$ cat src/rtl/mem_access_ctrl.sv
// Load/store access controller: turns CPU byte/half/word requests into aligned
// 32-bit word reads and writes, with read-modify-write for sub-word stores.
module mem_access_ctrl (
  input  logic        clk,
  input  logic        rst,
  input  logic        req,
  input  logic        store,
  input  logic [1:0]  size,
  input  logic        sext,
  input  logic [15:0] addr,
  input  logic [31:0] wdata,
  output logic        busy,
  output logic        done,
  output logic        err,
  output logic [31:0] rdata,
  output logic [15:0] mem_addr,
  output logic        mem_we,
  output logic [31:0] mem_din,
  input  logic [31:0] mem_dout
);

  typedef enum logic [2:0] {
    S_IDLE,
    S_RD,
    S_WR,
    S_DONE,
    S_ERR
  } state_e;

  localparam logic [1:0] SZ_BYTE = 2'b00;
  localparam logic [1:0] SZ_HALF = 2'b01;
  localparam logic [1:0] SZ_WORD = 2'b10;

  state_e      state_q, state_d;
  logic [15:0] addr_q, addr_d;
  logic [1:0]  size_q, size_d;
  logic        sext_q, sext_d;
  logic        store_q, store_d;
  logic [31:0] wdata_q, wdata_d;
  logic [31:0] word_q, word_d;
  logic [31:0] rdata_q, rdata_d;

  logic        misaligned;
  logic [31:0] merged;

  // Lane-select a load result out of a full memory word and extend it.
  function automatic logic [31:0] extract(input logic [31:0] w,
                                          input logic [1:0]  sz,
                                          input logic [1:0]  lane,
                                          input logic        sx);
    logic [7:0]  b;
    logic [15:0] h;
    unique case (lane)
      2'd0:    b = w[7:0];
      2'd1:    b = w[15:8];
      2'd2:    b = w[23:16];
      default: b = w[31:24];
    endcase
    h = lane[1] ? w[31:16] : w[15:0];
    unique case (sz)
      SZ_BYTE: extract = {{24{sx & b[7]}}, b};
      SZ_HALF: extract = {{16{sx & h[15]}}, h};
      default: extract = w;
    endcase
  endfunction

  always_comb begin
    misaligned = (size == 2'b11)
              || (size == SZ_HALF && addr[0])
              || (size == SZ_WORD && addr[1:0] != 2'b00);
  end

  // Store data merged into the word captured in RD.
  always_comb begin
    merged = word_q;
    unique case (size_q)
      SZ_BYTE: begin
        unique case (addr_q[1:0])
          2'd0:    merged[7:0]   = wdata_q[7:0];
          2'd1:    merged[15:8]  = wdata_q[7:0];
          2'd2:    merged[23:16] = wdata_q[7:0];
          default: merged[31:24] = wdata_q[7:0];
        endcase
      end
      SZ_HALF: begin
        if (addr_q[1]) merged[31:16] = wdata_q[15:0];
        else           merged[15:0]  = wdata_q[15:0];
      end
      default: merged = wdata_q;
    endcase
  end

  always_comb begin
    // NOTE: every signal assigned here gets a default first, so no path can leave
    // one unassigned and infer a latch.
    state_d = state_q;
    addr_d  = addr_q;
    size_d  = size_q;
    sext_d  = sext_q;
    store_d = store_q;
    wdata_d = wdata_q;
    word_d  = word_q;
    rdata_d = rdata_q;

    unique case (state_q)
      // The done cycle also accepts a request, giving back-to-back throughput.
      S_IDLE, S_DONE, S_ERR: begin
        state_d = S_IDLE;
        if (req) begin
          addr_d  = addr;
          size_d  = size;
          sext_d  = sext;
          store_d = store;
          wdata_d = wdata;
          if (misaligned)                   state_d = S_ERR;
          else if (store && size == SZ_WORD) state_d = S_WR;
          else                              state_d = S_RD;
        end
      end
      S_RD: begin
        word_d = mem_dout;
        if (store_q) begin
          state_d = S_WR;
        end else begin
          rdata_d = extract(mem_dout, size_q, addr_q[1:0], sext_q);
          state_d = S_DONE;
        end
      end
      S_WR:    state_d = S_DONE;
      default: state_d = S_IDLE;
    endcase
  end

  always_ff @(posedge clk or posedge rst) begin
    if (rst) begin
      state_q <= S_IDLE;
      addr_q  <= '0;
      size_q  <= '0;
      sext_q  <= 1'b0;
      store_q <= 1'b0;
      wdata_q <= '0;
      word_q  <= '0;
      rdata_q <= '0;
    end else begin
      // NOTE: non-blocking assignments so every flop samples pre-edge values.
      state_q <= state_d;
      addr_q  <= addr_d;
      size_q  <= size_d;
      sext_q  <= sext_d;
      store_q <= store_d;
      wdata_q <= wdata_d;
      word_q  <= word_d;
      rdata_q <= rdata_d;
    end
  end

  // Outputs decode from state only, so reset clears them asynchronously.
  always_comb begin
    busy     = (state_q != S_IDLE);
    done     = (state_q == S_DONE) || (state_q == S_ERR);
    err      = (state_q == S_ERR);
    mem_we   = (state_q == S_WR);
    mem_din  = mem_we ? merged : 32'h0;
    mem_addr = {addr_q[15:2], 2'b00};
    rdata    = rdata_q;
  end

endmodule

$ cat config.mk
export PLATFORM = asap7
export DESIGN_NAME = mem_access_ctrl
export DESIGN_NICKNAME = d
export VERILOG_FILES = /design/src/rtl/mem_access_ctrl.sv
export SDC_FILE = /design/constraint.sdc
export NUM_CORES = 1
export LEC_CHECK = 0
export ABC_CLOCK_PERIOD_IN_PS = 780
export BUFFER_PORTS_ARGS = -buffer_cell BUFx2_ASAP7_75t_R
export CORE_ASPECT_RATIO = 0.8
export CORE_UTILIZATION = 40
export CORNER = WC
export CTS_BUF_LIST = BUFx8_ASAP7_75t_R BUFx16f_ASAP7_75t_R
export DETAILED_ROUTE_END_ITERATION = 7
export PLACE_DENSITY_LB_ADDON = 0.25
export SETUP_SLACK_MARGIN = 2.0
export SKIP_CTS_REPAIR_TIMING = 1
export SLEW_MARGIN = 15
export SYNTH_ARGS = -nofsm -noshare
export SYNTH_HDL_FRONTEND = slang
export SYNTH_SLANG_ARGS = --single-unit
$ cat constraint.sdc
# times in ps, capacitances in fF
create_clock -name clk -period 780 [get_ports clk]
set_input_delay 156 -clock clk [delete_from_list [all_inputs] [get_ports clk]]
set_output_delay 156 -clock clk [all_outputs]
set_load 10 [all_outputs]
Word level (Yosys, flattened, before mapping)
Index checks and enable logic that the tools add are counted.
{"block": "word_totals", "reg_bits": 119, "in_bits": 87, "out_inout_bits": 84}
{"block": "op_classes", "eq_ne": 10, "muxes": 18, "n_bitwise": 3, "reduce_logical": 15}
{"operator": "one-hot mux 32 bit (2 select lines)", "count": 2}
{"operator": "2-to-1 mux 16 bit", "count": 3}
{"operator": "2-to-1 mux 8 bit", "count": 6}
{"operator": "2-to-1 mux 32 bit", "count": 1}
{"operator": "one-hot mux 8 bit (3 select lines)", "count": 1}
{"operator": "one-hot mux 3 bit (3 select lines)", "count": 1}
{"operator": "equality test 2 x 1 -> 1 bit, second input constant", "count": 3}
{"operator": "equality test 2 bit, second input constant", "count": 3}
{"operator": "equality test 3 x 2 -> 1 bit, second input constant", "count": 2}
{"operator": "2-to-1 mux 3 bit", "count": 2}
{"operator": "OR reduction 3 bit", "count": 2}
{"operator": "zero test 2 bit", "count": 2}
{"operator": "AND reduction 2 bit", "count": 2}
{"operator": "equality test 3 x 1 -> 1 bit, second input constant", "count": 1}
{"operator": "equality test 3 bit, second input constant", "count": 1}
{"operator": "logical AND 1 bit", "count": 3}
{"operator": "zero test 3 bit", "count": 1}
{"operator": "logical OR 1 bit", "count": 3}
{"operator": "nonzero test 3 bit", "count": 1}
{"operator": "bitwise AND 1 bit", "count": 2}
{"operator": "2-to-1 mux 2 bit", "count": 1}
{"operator": "nonzero test 2 bit", "count": 1}
{"operator": "2-to-1 mux 1 bit", "count": 1}
{"operator": "inverter 1 bit", "count": 1}

Depth between registers and ports, before layout
Gate-level depths: netlist (run 1).
{"block": "depth", "word_depth": 7, "mapped_depth": 7, "depth_no_buf": 4}

Worst setup path before layout (run 1)
OpenSTA, ideal clock, no wires.
{"block": "synth_timing", "kind": "reg-to-output", "start": "register state_q[2]", "end": "output port mem_din[22]", "arrival_ps": 400.8, "required_time_ps": 624.0, "path_slack_ps": 223.2, "path_stages_with_launch": 7, "path_buffers": 2, "path_cell_list": "DFFASRHQNx1 > INVx2 > OR3x1 > BUFx3 > INVx1 > BUFx3 > OA21x2"}
{"block": "synth_between", "elab_chain_len": 2}
{"element": "from (decl)", "line_no": "34", "rtl": "state_e state_q, state_d;"}
{"element": "from (signal assigned)", "line_no": "146", "rtl": "state_q <= state_d;"}
{"element": "equality test 3 x 2 -> 1 bit", "line_no": "162", "rtl": "mem_we = (state_q == S_WR);"}
{"element": "via mem_we", "line_no": "17", "rtl": "output logic mem_we,"}
{"element": "2-to-1 mux 32 bit", "line_no": "163", "rtl": "mem_din = mem_we ? merged : 32'h0;"}
{"element": "to (decl)", "line_no": "18", "rtl": "output logic [31:0] mem_din,"}
The timed path passes the listed nets, and every way through them passes these cells.

Worst setup path after layout (run 1)
{"block": "layout_timing", "start": "register size_q[1]", "end": "output port mem_din[16]"}
{"block": "layout_between", "elab_chain_len": 3}
{"element": "from (decl)", "line_no": "36", "rtl": "logic [1:0] size_q, size_d;"}
{"element": "from (signal assigned)", "line_no": "148", "rtl": "size_q <= size_d;"}
{"element": "equality test 2 x 1 -> 1 bit or zero test 2 bit (tied branches)", "line_no": "76", "rtl": "unique case (size_q)"}
{"element": "one-hot mux 32 bit (2 select lines) (*)", "line_no": "76"}
{"element": "2-to-1 mux 32 bit (*)", "line_no": "163"}
Mark *: on every way between the ends. The rest lies on a longest branch, timed or not.

==> results of run 1 <==
==> logic make-up after synthesis <==
family          Yosys count  share of synthesized area, %
compound gates          311                          33.7
buf+inv                 233                          12.9
other cells               2                        0.0776
flops                   119                          40.0
simple gates            169                          13.3
==> routing by layer <==
layer	vias to the layer above	routed length (µm)	global-route usage (%)
M1	3164	-	-
M2	4856	1130	24.6
M3	649	1360	18.6
M4	124	333	3.26
M5	0	110	2.83
M6	0	0	0
M7	-	0	0
==> worst max-delay path, stage by stage, from the launching register on <==
cell	delay [ps]
DFFASRHQNx1_ASAP7_75t_R	145
BUFx2_ASAP7_75t_R	146
AND3x1_ASAP7_75t_R	71
OA21x2_ASAP7_75t_R	34
BUFx2_ASAP7_75t_R	58
==> synthesized netlist by cell type, types with 17 or more instances <==
library cell             instances
DFFASRHQNx1_ASAP7_75t_R        119
BUFx2_ASAP7_75t_R               71
OA211x2_ASAP7_75t_R             85
NAND2x1_ASAP7_75t_R             78
AND2x2_ASAP7_75t_R              29
AOI21x1_ASAP7_75t_R             52
AO21x1_ASAP7_75t_R              40
OR2x2_ASAP7_75t_R               17
OA21x2_ASAP7_75t_R              56
AND3x1_ASAP7_75t_R              22
INVx1_ASAP7_75t_R              128
==> per-stage QoR <==
| stage | std cells | hold WS, ps | cell area, µm² |
|---|---|---|---|
| finish | 1179 | 79.0 | 134 |
| global placement | 1147 | 83.5 | 126 |
| detailed placement | 1147 | 83.8 | 126 |
| global route | 1179 | 79.4 | 134 |
| CTS | 1179 | 80.7 | 134 |
| floorplan | 953 | 80.4 | 118 |
==> worst min path at each step <==
stage                      startpoint    endpoint  slack, ps  depth (start not counted)
after global placement      rdata[14]   rdata[14]         83                          1
after global routing      mem_dout[7]   word_q[7]         79                          2
after floorplan             rdata[10]   rdata[10]         80                          1
final                             rst  addr_q[14]         79                          2
after detailed placement   addr_q[14]  addr_q[14]         84                          1
after CTS                         rst  addr_q[14]         81                          2
==> final cells by class <==
class,count,share of cell area (%)
repair buffers,185,10.2
inverters,132,4.41
multi-input cells,480,39.7
clock buffers,17,3.97
flip-flops and latches,119,33.8
clock inverters,15,1.56
well taps,110,2.40
tie cells,121,3.96
==> state kept, by name, summed over array words and instances, names as in the netlist <==
signal and flops:
addr_q 16, store_q 1, state_q 3, wdata_q 32, rdata 32, size_q 2
word_q 32, sext_q 1
==> power groups by stage <==
stage                     Clock [mW]  Combinational [mW]  Sequential (mW)
after CTS                      0.204               0.659            0.331
after detailed placement           0               0.657            0.333
after floorplan                    0               0.614            0.313
final                          0.203               0.659            0.332
after global placement             0               0.655            0.334
after global routing           0.210               0.684            0.337
==> results summary, run 1 <==
The count of state elements after synthesis came out at 119. The multi-input gate area in the final layout is 53.0 µm². Before antenna repair, the detailed router went through 5 iterations.

The number of top-level design ports came out at 171. The remaining max-slew budget at the tightest pin came out at 18.0%. The transition time at the pin with the least slew margin came out at 262 ps.

The total number of vias is 8793. The number of hold violations in the final report is 0. The total power per unit cell area came out at 8940 nW/µm². The number of input and output port buffers inserted came out at 168. The least setup slack across all paths after layout is 51.0 ps. The residual antenna-violating net count after detailed routing is 0. The wire length after detailed routing came out at 2940 µm. The number of distinct standard cells referenced by the synthesized netlist is 35. In this run the critical register-to-register path is launched from state_q[1]. The die footprint is 353 µm². After detailed routing, the number of remaining DRC violations is 0.

TritonCTS built the clock tree. The vias per cell is 7.46. The reg2reg setup slack came out at 242 ps.

The layout overhead on the synthesized area came out at 18.5%. STA classifies the critical path endpoint as a primary output. After floorplanning, the core was divided into 55 placement rows. The number of buffers created by CTS came out at 17. Summed over all layers, the global routing overflow is 0. The total area of sequential cells is 45.1 µm². Sequential cells burn 27.8% of the power. The portion of the post-synthesis area used by sequential elements came out at 40.0%.

In this run, the clock network consumes 17.0% of the power. The effective utilization at floorplan is 40.5%. The fraction of the core area covered by cells at the end of the flow came out at 48.0%. The cell internal power dissipation is 0.620 mW. The chip width is 20.8 µm.

The library cells used most frequently in the layout, excluding fill and tap cells, are BUFx2_ASAP7_75t_R (180), INVx1_ASAP7_75t_R (126), DFFASRHQNx1_ASAP7_75t_R (119), TIEHIx1_ASAP7_75t_R (119), OA211x2_ASAP7_75t_R (85). The critical setup path kind is reg -> out. The warning count from the yosys run came out at 1. The logic gate share of total power is 55.2%. The switching fraction of total power came out at 47.9%. The clock edge transition at the registers on the reported setup and hold paths is 19 ps.

The root buffer cell chosen for the clock tree is BUFx8_ASAP7_75t_R. The mean area per synthesized cell came out at 0.135 µm². The startpoint type of the worst setup path is a register. The number of antenna cells inserted is 0.

The max-slew violation total from the final report was 0. For this run, the leading register cell type out of synthesis is DFFASRHQNx1_ASAP7_75t_R. The post-route netlist has 40.8% of its cells at a drive strength greater than 1. The count of clock tree sinks came out at 119. The share of the synthesized area in the top cell type came out at 40.0%. The estimated wirelength of the detail-placed design came out at 2110 µm. The arrival time reported for the critical path endpoint came out at 573 ps. For the final database, setup skew stands at 9.02 ps. In this run the worst setup path begins at size_q[1]. STA puts the critical path data required time at 624 ps. The maximum resistive drop on vdd is 2490 µV. The area inside the core boundary came out at 278 µm². Routability-driven placement finished with a final weighted congestion of 0.587.

The worst setup timing slack at the placement stage is 173 ps. The maximum net fanout on the critical path is 31. Dividing the final minimum period by the clock period gives 93.5%. Summed over all instances, the cell type with the most area after synthesis is DFFASRHQNx1_ASAP7_75t_R. Setup repair after global routing left no endpoint under its margin. Following the worst setup path forward leads to its endpoint at mem_din[16]. After detailed routing, the average wire length per cell comes to 2.49 µm. The worst register-to-register path ends at wdata_q[18]. At the later pin of the worst-skew pair, clock insertion delay measures 113 ps. The overall routing resource usage is 10.0%. The detailed router's first-iteration violation count is 211. The post-synthesis instance total came out at 834. The longest clock path from root to sink contains 2 buffers. Yosys attributes the largest share of cell area to DFFASRHQNx1_ASAP7_75t_R (40%), OA211x2_ASAP7_75t_R (8.8%), NAND2x1_ASAP7_75t_R (6.1%), AOI21x1_ASAP7_75t_R (5.4%), OA21x2_ASAP7_75t_R (5.1%). The tightest min-delay check is of the in -> async type. The via count of the first global-routing pass came out at 7818.

The most common cell after layout, fill and taps aside is BUFx2_ASAP7_75t_R. Power comes to 1.19 mW. Max-cap violations in this run came to 0. The total of endpoints with negative setup slack in the final report came out at 0. The count of filler cells inserted in the layout came out at 1534. The highest clock rate came out at 1370 MHz. Summed over all nets, the switching power comes to 0.573 mW. The number of nets in the finished design came out at 1143. After routing, the total negative slack on setup checks comes to 0 ps.

The analysis attributes to cell leakage a power of 1300 nW. The first global-routing pass estimated 4380 µm of wire. Measured along the y axis, the die boundary spans 17.0 µm. The number of cells on the worst reg-to-reg path came out at 5. The largest net degree at the start of global routing is 77. The total number of H-tree levels came out at 4. The cell area after synthesis came out at 113 µm². In the synthesized netlist the async set-or-reset flop fraction comes to 100%. The run finished with clean final reports.

The final critical-path required period came out at 729 ps.
No activity file was read; power rests on OpenSTA's default activity.
==> run 2: changes to the inputs <==
--- a/config.mk
+++ b/config.mk
@@ -8,7 +8,7 @@
 export ABC_CLOCK_PERIOD_IN_PS = 780
 export BUFFER_PORTS_ARGS = -buffer_cell BUFx2_ASAP7_75t_R
 export CORE_ASPECT_RATIO = 0.8
-export CORE_UTILIZATION = 40
+export CORE_UTILIZATION = 57
 export CORNER = WC
 export CTS_BUF_LIST = BUFx8_ASAP7_75t_R BUFx16f_ASAP7_75t_R
 export DETAILED_ROUTE_END_ITERATION = 7
==> run 2 against run 1 <==
- total power is 1.2% lower
- combinational power hardly changed
- critical path depth is 1 higher
- flip-flop and latch count stayed put
- clock power is 4% lower
- clock skew is 0.50 ps lower
- cell count is 1.7% lower
- sequential power hardly changed
- register-to-register slack worse by 42 ps
==> results summary, run 2 (synthesized netlist as in run 1, its figures left out) <==
The flow ran to the end, and the final reports show no timing, DRC or antenna violations. The detailed-routed wire length on M3 is 1220 µm (-10%). The die footprint came to 258 µm² (-27%). STA classifies the critical path endpoint as a primary output.

The wire length of the first global-routing pass was 4090 µm (-6.5%). The area growth from synthesis to layout is 17.0%. The number of nets in the finished design was 1141 (-0.17%). The share of the clock period used by the worst path is 96.7% (+3.2 points). The max-slew violation total from the final report is 0 (unchanged). The highest clock rate was 1330 MHz (-3.3%). The row count is 46 (-16%). The total grt overflow came out at 0 (unchanged). Setup repair after global routing left no endpoint under its margin.

The sum of negative setup slack was 0 ps (unchanged). The total of endpoints with negative setup slack in the final report came to 0 (unchanged). The number of antenna cells inserted is 0 (unchanged). The number of max-cap violations is 0 (unchanged).

The number of detailed-routing iterations run before antenna repair is 4 (-1). The total area of sequential cells came out at 45.1 µm² (unchanged). The number of buffers created by CTS came out at 17 (unchanged). The TritonCTS clock tree is built. The residual antenna-violating net count after detailed routing came out at 0 (unchanged). The transition time at the pin with the least slew margin came out at 262 ps (-0.811 ps). The least setup slack across all paths after layout came out at 25.8 ps (-25.2 ps). The maximum net fanout on the critical path is 38 (+23%). The library cell used most frequently in the layout, excluding fill and tap cells, is BUFx2_ASAP7_75t_R. The largest net degree at the start of global routing is 68 (-12%). The data required time at the worst endpoint came out at 624 ps (about the same). The wire length after detailed routing came out at 2670 µm (-9.2%). The vias per cell is 7.56 (+1.3%). The total power per unit cell area came out at 8940 nW/µm² (about the same). The detailed-routed wire length on M4 came out at 389 µm (+17%). The smallest hold slack is 83.3 ps (+4.27 ps).

The clock network latency to the later pin of the worst-skew pair came out at 112 ps (about the same). The count of clock tree sinks came to 119 (unchanged). The estimated wirelength of the detail-placed design came out at 1890 µm (-10%). The detailed router's first-iteration violation count is 247 (+17%). The clock tree root buffer cell is BUFx8_ASAP7_75t_R. The top cell types in the final layout, fill and taps aside, are BUFx2_ASAP7_75t_R (180), INVx1_ASAP7_75t_R (127), DFFASRHQNx1_ASAP7_75t_R (119), TIEHIx1_ASAP7_75t_R (119), OA211x2_ASAP7_75t_R (85).

The M2 wire length came to 944 µm (-17%). The maximum resistive drop on vdd came out at 4270 µV (+71%). In this run the most used layer during global routing was M2. The maximum root-to-sink buffer count came to 2 (unchanged). The M2 routing resource usage after global routing is 29.9% (+5.3 points). The reported leakage power is 1290 nW (-0.75%). The total number of H-tree levels came out at 4 (unchanged). The number of top-level design ports came out at 171 (unchanged). The arrival time reported for the critical path endpoint came out at 598 ps (+25 ps). The layout cell share with drive strength beyond 1 is 40.6% (-0.20 points).

The final critical-path required period is 754 ps (+25.2 ps). The M4 routing resource usage after global routing came out at 4.74% (+1.5 points). The startpoint type of the worst setup path is a register. The area inside the core boundary is 194 µm² (-30%). The effective utilization at floorplan came out at 58.0% (+17 points). The count of filler cells inserted in the layout is 1058 (-31%).

The total number of vias is 8757 (-0.41%). The overall routing resource usage is 12.4% (+2.4 points). The via count of the first global-routing pass was 7733 (-1.1%).

The die height came to 14.6 µm (-14%). The multi-input gate area in the final layout is 53.0 µm² (unchanged). The post-layout instance count excluding filler cells was 1159 (-1.7%). The weighted congestion reported at the end of routability-driven placement was 0.578 (-1.7%). The number of input and output port buffers inserted was 168 (unchanged).

The number of hold violations in the final report is 0 (unchanged). The post-route DRC violation count was 0 (unchanged). The clock tree skew after final layout was 8.52 ps (-0.505 ps). The wire length per cell came out at 2.30 µm (-7.7%).

The remaining max-slew budget at the tightest pin was 18.3% (+0.25 points). The placed cell count is 1127 (-1.7%). The type of the tightest min-delay check is reg -> reg. The chip width is 17.7 µm (-15%). The M3 global-route usage is 22.8% (+4.2 points). The clock edge transition at the registers on the reported setup and hold paths is 18 ps (about the same). The worst setup path is of the reg -> out kind.

The worst setup timing slack at the placement stage was 151 ps (-22.0 ps).
## run 2: cell count changes in the layout (fill, tap and decap cells not counted)
cell	previous run	this run
INVx1_ASAP7_75t_R	126	127
CKINVDCx5p33_ASAP7_75t_R	3	0
INVx2_ASAP7_75t_R	7	9
INVx4_ASAP7_75t_R	2	3
INVx5_ASAP7_75t_R	3	2
BUFx3_ASAP7_75t_R	2	0
BUFx8_ASAP7_75t_R	1	2
INVx6_ASAP7_75t_R	4	0
INVx3_ASAP7_75t_R	2	5
## run 2: area by class of cell
| class | count | area share, % |
|---|---|---|
| inverter | 132 | 4.46 |
| tie | 121 | 4.01 |
| sequential | 119 | 34.2 |
| tap | 92 | 2.03 |
| timing repair buffer | 183 | 10.2 |
| clock buffer | 18 | 4.15 |
| multi-input combinational | 480 | 40.1 |
| clock inverter | 14 | 0.773 |
## run 2: metal layers
layer | vias up | share of wire (%)
M3 | 756 | 46
M6 | 0 | 0
M4 | 110 | 15
M2 | 4731 | 35
M7 | - | 0
M5 | 0 | 4.2
M1 | 3160 | -
## run 2: critical path, stage by stage (launching register included)
cell and delay [ps]:
DFFASRHQNx1_ASAP7_75t_R 91, BUFx2_ASAP7_75t_R 113, NOR2x2_ASAP7_75t_R 101, OA211x2_ASAP7_75t_R 77, OA21x2_ASAP7_75t_R 38, BUFx2_ASAP7_75t_R 55
## run 2: through the flow
stage               cell area, µm²  total power [mW]  utilization [%]
floorplan                      118             0.926                -
finish                         132              1.18             67.8
CTS                            132              1.18             67.8
global route                   132              1.21             67.8
global placement               125             0.979             64.5
detailed placement             125             0.984             64.5
## run 2: final timing paths
path                            start     endpoint  slack [ps]  cells after the start
setup / recovery            addr_q[1]  mem_din[28]          26                      5
hold / removal             addr_q[10]   addr_q[10]          83                      1
setup reg to reg            addr_q[1]     rdata[7]         199                      5
hold reg to reg            addr_q[10]   addr_q[10]          83                      1
max in group asynchronous         rst     rdata[0]         482                      3
min in group asynchronous         rst  wdata_q[16]          85                      2
## run 2: power by group
| group | switching [mW] | internal [mW] | total, mW |
|---|---|---|---|
| combinational | 0.416 | 0.240 | 0.657 |
| clock | 0.0706 | 0.123 | 0.194 |
| sequential | 0.0733 | 0.256 | 0.330 |
| total | 0.559 | 0.619 | 1.18 |
